[src/rtl/seq_loop_monitor.sv]
// Watches an FSM state stream and checks loop entry, iteration and exit behaviour.
// Optional watchdog: define SEQ_LOOP_MON_TIMEOUT_EN to build the per-iteration timeout.
module seq_loop_monitor #(
    parameter int FSM_WIDTH      = 2,
    parameter int TIMEOUT_CYCLES = 1024
) (
    input  logic                    clock,
    input  logic                    reset,
    input  logic [FSM_WIDTH-1:0]    cur_state,
    input  logic                    pre_states_valid,
    input  logic [FSM_WIDTH-1:0]    pre_loop_state0,
    input  logic                    post_states_valid,
    input  logic [FSM_WIDTH-1:0]    post_loop_state0,
    input  logic [15:0]             quit_states_valid,
    input  logic [16*FSM_WIDTH-1:0] quit_loop_states,
    input  logic [FSM_WIDTH-1:0]    loop_quit_state,
    input  logic [FSM_WIDTH-1:0]    iter_start_state,
    input  logic [FSM_WIDTH-1:0]    iter_end_state0,
    input  logic                    iter_end_states_valid,
    input  logic                    one_state_loop,
    input  logic                    one_state_block,
    input  logic                    finish,
    output logic                    loop_active,
    output logic                    loop_done,
    output logic [31:0]             iter_count,
    output logic [15:0]             loop_count,
    output logic                    err_bad_exit,
    output logic                    err_bad_iter,
    output logic                    err_unterminated,
    output logic                    err_timeout
);

    typedef enum logic [1:0] {IDLE, PRE, IN_LOOP, DONE} mon_state_t;

    mon_state_t           state;
    logic [FSM_WIDTH-1:0] prev_state;
    logic                 end_seen;
    logic                 quit_hit;
    logic                 at_start;
    logic                 iter_start;
    logic                 at_exit;
    logic                 at_pre;
    logic                 bad_iter;

    // NOTE: assign a default before the loop so no path leaves quit_hit unassigned (no latch).
    always_comb begin
        quit_hit = 1'b0;
        for (int i = 0; i < 16; i++) begin
            if (quit_states_valid[i] && prev_state == quit_loop_states[i*FSM_WIDTH +: FSM_WIDTH])
                quit_hit = 1'b1;
        end
    end

    assign at_start   = (cur_state == iter_start_state);
    assign iter_start = at_start && (one_state_loop || prev_state != iter_start_state);
    assign at_exit    = (cur_state == loop_quit_state);
    assign at_pre     = pre_states_valid && (cur_state == pre_loop_state0);
    assign bad_iter   = !end_seen && iter_end_states_valid && !one_state_loop && !one_state_block;

    // NOTE: sequential state uses non-blocking assignments only; every register, including
    // the counters, is cleared by the async reset since software reads them directly.
    always_ff @(posedge clock or negedge reset) begin
        if (!reset) begin
            state            <= IDLE;
            prev_state       <= '0;
            end_seen         <= 1'b0;
            loop_active      <= 1'b0;
            loop_done        <= 1'b0;
            iter_count       <= '0;
            loop_count       <= '0;
            err_bad_exit     <= 1'b0;
            err_bad_iter     <= 1'b0;
            err_unterminated <= 1'b0;
        end else begin
            prev_state <= cur_state;
            loop_done  <= 1'b0;
            unique case (state)
                IDLE, DONE: begin
                    // The cycle after an exit must show the expected post-loop state.
                    if (state == DONE && post_states_valid && cur_state != post_loop_state0)
                        err_bad_exit <= 1'b1;
                    if (at_pre) begin
                        state       <= PRE;
                        loop_active <= 1'b0;
                    end else if (at_start) begin
                        state       <= IN_LOOP;
                        loop_active <= 1'b1;
                        iter_count  <= 32'd1;
                        end_seen    <= 1'b0;
                    end else begin
                        state       <= IDLE;
                        loop_active <= 1'b0;
                    end
                end
                PRE: begin
                    if (finish) begin
                        state            <= IDLE;
                        err_unterminated <= 1'b1;
                    end else if (at_start) begin
                        state       <= IN_LOOP;
                        loop_active <= 1'b1;
                        iter_count  <= 32'd1;
                        end_seen    <= 1'b0;
                    end else if (cur_state != pre_loop_state0) begin
                        state <= IDLE;
                    end
                end
                IN_LOOP: begin
                    if (finish) begin
                        state            <= IDLE;
                        loop_active      <= 1'b0;
                        err_unterminated <= 1'b1;
                    end else if (at_exit) begin
                        // Exit outranks a coincident iteration start.
                        state       <= DONE;
                        loop_active <= 1'b0;
                        loop_done   <= 1'b1;
                        if (quit_hit)
                            loop_count <= loop_count + 16'd1;
                        else
                            err_bad_exit <= 1'b1;
                    end else if (iter_start) begin
                        if (iter_count != '1)
                            iter_count <= iter_count + 32'd1;
                        end_seen <= 1'b0;
                        if (bad_iter)
                            err_bad_iter <= 1'b1;
                    end else if (iter_end_states_valid && cur_state == iter_end_state0) begin
                        end_seen <= 1'b1;
                    end
                end
                default: state <= IDLE;
            endcase
        end
    end

`ifdef SEQ_LOOP_MON_TIMEOUT_EN
    localparam int TW = $clog2(TIMEOUT_CYCLES + 1);
    logic [TW-1:0] stall_cycles;

    always_ff @(posedge clock or negedge reset) begin
        if (!reset) begin
            stall_cycles <= '0;
            err_timeout  <= 1'b0;
        end else if (state != IN_LOOP || finish || at_exit || iter_start) begin
            stall_cycles <= '0;
        end else begin
            if (int'(stall_cycles) < TIMEOUT_CYCLES)
                stall_cycles <= stall_cycles + 1'b1;
            if (int'(stall_cycles) + 1 >= TIMEOUT_CYCLES)
                err_timeout <= 1'b1;
        end
    end
`else
    assign err_timeout = 1'b0;
`endif

endmodule

[config.mk]
export PLATFORM = ihp-sg13g2
export DESIGN_NAME = seq_loop_monitor
export DESIGN_NICKNAME = d
export VERILOG_FILES = /design/src/rtl/seq_loop_monitor.sv
export SDC_FILE = /design/constraint.sdc
export NUM_CORES = 1
export LEC_CHECK = 0
export ABC_AREA = 1
export BUFFER_PORTS_ARGS = -buffer_cell sg13g2_buf_1
export CAP_MARGIN = 20
export CORE_ASPECT_RATIO = 2
export CORE_UTILIZATION = 50
export CTS_BUF_LIST = sg13g2_buf_16
export CTS_CLUSTER_SIZE = 6
export DETAILED_ROUTE_END_ITERATION = 16
export GPL_ROUTABILITY_DRIVEN = 0
export HOLD_SLACK_MARGIN = 0.02
export PLACE_DENSITY = 0.87
export SKIP_LAST_GASP = 1
export SLEW_MARGIN = 5
export SYNTH_ARGS = -nofsm -noshare
export SYNTH_HDL_FRONTEND = slang
export SYNTH_SLANG_ARGS = --single-unit
export TNS_END_PERCENT = 20
[constraint.sdc]
create_clock -name clock -period 4.62 [get_ports clock]
set_clock_uncertainty 0.15 [all_clocks]
set_input_delay 0.231 -clock clock [delete_from_list [all_inputs] [get_ports clock]]
set_output_delay 0.231 -clock clock [all_outputs]
set_load 0.02 [all_outputs]
==> reports/qor.yml <==
layout:
  n_fill_cell: 695
  layout.cells.non_filler: 617
  diodes: 0
  area_growth_pct: 23.3
  multi_input_area_um2: 3440
  sequential_cell_area_um2: 2840
  finalCoreUtilization_pct: 63.3
  final_layout_size_suffix_gt1_share_pct: 15.6
  finalNetCount: 681
power_and_ir_drop:
  p_int_mw: 1.38
  sequentialPowerShare_pct: 42.5
  power_density_nw_per_um2: 215
  power.share.clock_pct: 39.9
  power_switching_share_pct: 24.3
  ir_worst_vdd_mv: 2.52
  power.combinational.fraction_pct: 17.6
  leakage_nw: 357
  power.net_switching_uw: 442
worst_setup_path:
  r2r_slack_ns: 1.38
  cp.required_ns: 4.56
  worst_setup_path_start_kind: "flip-flop"
  worst_r2r_endpoint: "iter_count[27]"
  worstPathBufferInverterCount: 2
  reg2reg_from: "iter_count[0]"
  worst_path_largest_cell_delay_ns: 0.24
  worst_path_max_delay_cell: "dfrbpq_1"
  worstPathArrival_ns: 3.19
  cp_top_family: "simple AND/OR/NAND/NOR gates"
  r2r.worst_path.cells: 18
  critPathMaxFanout: 7
  worst_setup_end_kind: "flip-flop"
  worstSetupPathType: "flip-flop to flip-flop"
  critical_path.cell_chain: "nand3_1 > nor3_2 > nand4_1 > nor3_2 > nand4_1 > nor3_2 > nand4_1 > nor3_2 > nand4_1 > nor3_2 > nand4_1 > nor2_2 > nand3_1 > nand2_2 > buf_1 > buf_1 > nand2_2 > nand2_2"
drt:
  wl_per_cell_um: 24.1
  totalWireLength_um: 14900
  route.detailed.drc: 0
  detailedRoute.firstPassIterationCount: 4
  vias: 3443
  drt_first_iter_violations: 209
  avgViaCountPerCell: 5.58
  postRouteAntennaNets: 0
global_routing:
  pin_count_of_the_biggest_net_entering_global_routing: 17
  groute.usage.overall_pct: 8.98
  grt_pass1_vias: 3412
  grt_antenna_before_repair: 0
  grt_pass1_wl_um: 23300
  globalRouteOverflowTotal: 0
cts:
  numCtsBuffers: 17
  cts.htree.levels: 4
  max-clock-path-buffers: 2
  clock_latency_at_the_later_pin_of_the_worst_skew_pair_ns: 0.21
  tritoncts_num_sinks: 58
  post_cts.repair.setup_buffers: 0
  clk_pin_slew_worst_paths_ns: 0.02
  cts_stage_hold_buffer_count: 0
  clock_tree_from_tritoncts: "done"
  post_cts_resize_count: 0
  cts_root_buf: "buf_16"
worst_hold_path:
  hold_end: "end_seen"
  class_of_the_most_critical_hold_timing_path: "input pin to flip-flop"
  min_from: "iter_end_states_valid"
  whs_path_depth: 3
placed_design:
  post-dp-hpwl_um: 12300
  placement.io_buffers: 120
  placement.setup.worst_slack_ns: 1.45
  place.detailed.instances: 594
yosys:
  synth_top_cells_by_count: "62 x nand2_2, 58 x dfrbpq_1, 52 x nand2_1, 51 x inv_1, 45 x nor2_1"
  syn-num-nets: 535
  synth_ff_type: "dfrbpq_1"
  post_synth_xor_area_fraction_pct: 11.2
  netlist.top_cell.by_area: "dfrbpq_1"
  count_of_unique_library_cells_instantiated_by_yosys: 29
  synth_most_common_cell: "nand2_2"
  sequential_element_share_of_the_synthesized_area_pct: 41.5
  synth_compound_gate_area_share_pct: 2.46
  synth_comb_area_leader: "simple AND/OR/NAND/NOR gates"
  yosys_register_bits: 58
  synth.cell_area_um2: 6850
  synth.mux.area_fraction_pct: 0
  netlist.area_leader.share_pct: 41.5
  synth_area_leaders: "dfrbpq_1 41%, nand2_2 9.9%, xnor2_1 9.1%"
  yosysWarningCount: 1
  simple_gate_area_share_of_the_yosys_netlist_pct: 36.6
  postSynthCellCount: 467
  synthesis.area_per_instance_um2: 14.7
die:
  die_height_um: 201
  start_util_pct: 51.3
  die_area_um2: 23600
  fp.dieW_um: 118
  std_cell_rows: 43
  core-area_um2: 13300
  pin_count: 122
  tapcells: 0
timing:
  max_slew_violation_count: 0
  min_period_over_period_pct: 70.2
  rsz0062_at_grt: "false"
  fanout_violations: 1
  peak_freq_ghz: 0.308
  hold_violations_final: 0
  worst_slew_margin_rel_pct: 89.6
  pnr_worst_setup_slack_ns: 1.38
  setup_viol: 0
  hold_slack_ns: 0.0785
  setup_tns_final_ns: 0
  post-route-min-period_ns: 3.24
  tightestPinTransition_ns: 0.260
status:
  violations: "fanout limit"
  run_status: "finished, violations left"
run:
  timing.max_cap.violations: 0
power by group through the flow:
| stage | clock, mW | combinational [mW] | sequential, mW |
|---|---|---|---|
| after floorplan | 0 | 0.243 | 0.792 |
| after global placement | 0 | 0.311 | 0.774 |
| after detailed placement | 0 | 0.320 | 0.778 |
| after CTS | 0.735 | 0.322 | 0.773 |
| after global routing | 0.758 | 0.354 | 0.779 |
| final | 0.724 | 0.320 | 0.773 |
cell families after synthesis:
group | after synthesis
compound gates | 17
flops | 58
buf+inv | 71
xor+xnor | 53
simple gates | 267
other cells | 1
routing by layer:
layer	track usage, %	up-vias	wire length (um)
Metal1	-	1821	-
Metal2	24.6	1524	8360
Metal3	12.3	98	5940
Metal4	0.773	0	574
Metal5	0	-	0
metrics by stage:
stage | power, mW | instance area (um^2)
5_1_grt | 1.89 | 8440
3_5_place_dp | 1.10 | 7640
3_3_place_gp | 1.09 | 7640
2_1_floorplan | 1.04 | 6850
4_1_cts | 1.83 | 8440
6_report | 1.82 | 8440
how the worst max path moves through the flow:
stage	start	endpoint	slack, ns	depth (start not counted)
finish	iter_count[0]	iter_count[27]	1.38	18
global route	iter_count[0]	iter_count[27]	1.03	18
CTS	iter_count[0]	iter_count[27]	1.42	18
detailed placement	iter_count[0]	iter_count[25]	1.45	18
global placement	iter_count[0]	iter_count[23]	1.67	18
floorplan	iter_count[0]	iter_count[0]	2.14	17
cell usage in the layout (no fill, tap or decap), types with 15 or more instances in the layout:
master and n:
nand3_1 22, nand2_1 52, nand2_2 62, nand4_1 15, inv_1 57, nor3_1 30, buf_1 145, buf_16 17
dfrbpq_1 58, nor2_1 45, xnor2_1 43
worst reg2reg max path: stages, from the launching register on:
cell and delay [ns]:
dfrbpq_1 0.24, nand3_1 0.14, nor3_2 0.14, nand4_1 0.17, nor3_2 0.17, nand4_1 0.20
nor3_2 0.16, nand4_1 0.19, nor3_2 0.15, nand4_1 0.16, nor3_2 0.14, nand4_1 0.22
nor2_2 0.13, nand3_1 0.12, nand2_2 0.11, buf_1 0.18, buf_1 0.22, nand2_2 0.09
nand2_2 0.04
registers in the layout, summed over array words and instances (netlist names):
signal	cells
loop_active	1
prev_state	2
loop_count	16
iter_count	32
end_seen	1
loop_done	1
state	2
err_bad_exit	1
err_unterminated	1
err_bad_iter	1
area by class of cell:
| class | count | share of cell area [%] |
|---|---|---|
| clock buffer | 17 | 9.13 |
| clock inverter | 6 | 0.387 |
| inverter | 53 | 3.50 |
| multi-input combinational | 337 | 40.8 |
| sequential | 58 | 33.7 |
| tie | 1 | 0.0860 |
| timing repair buffer | 145 | 12.5 |
Note: power is estimated with default switching activity, not from simulation.
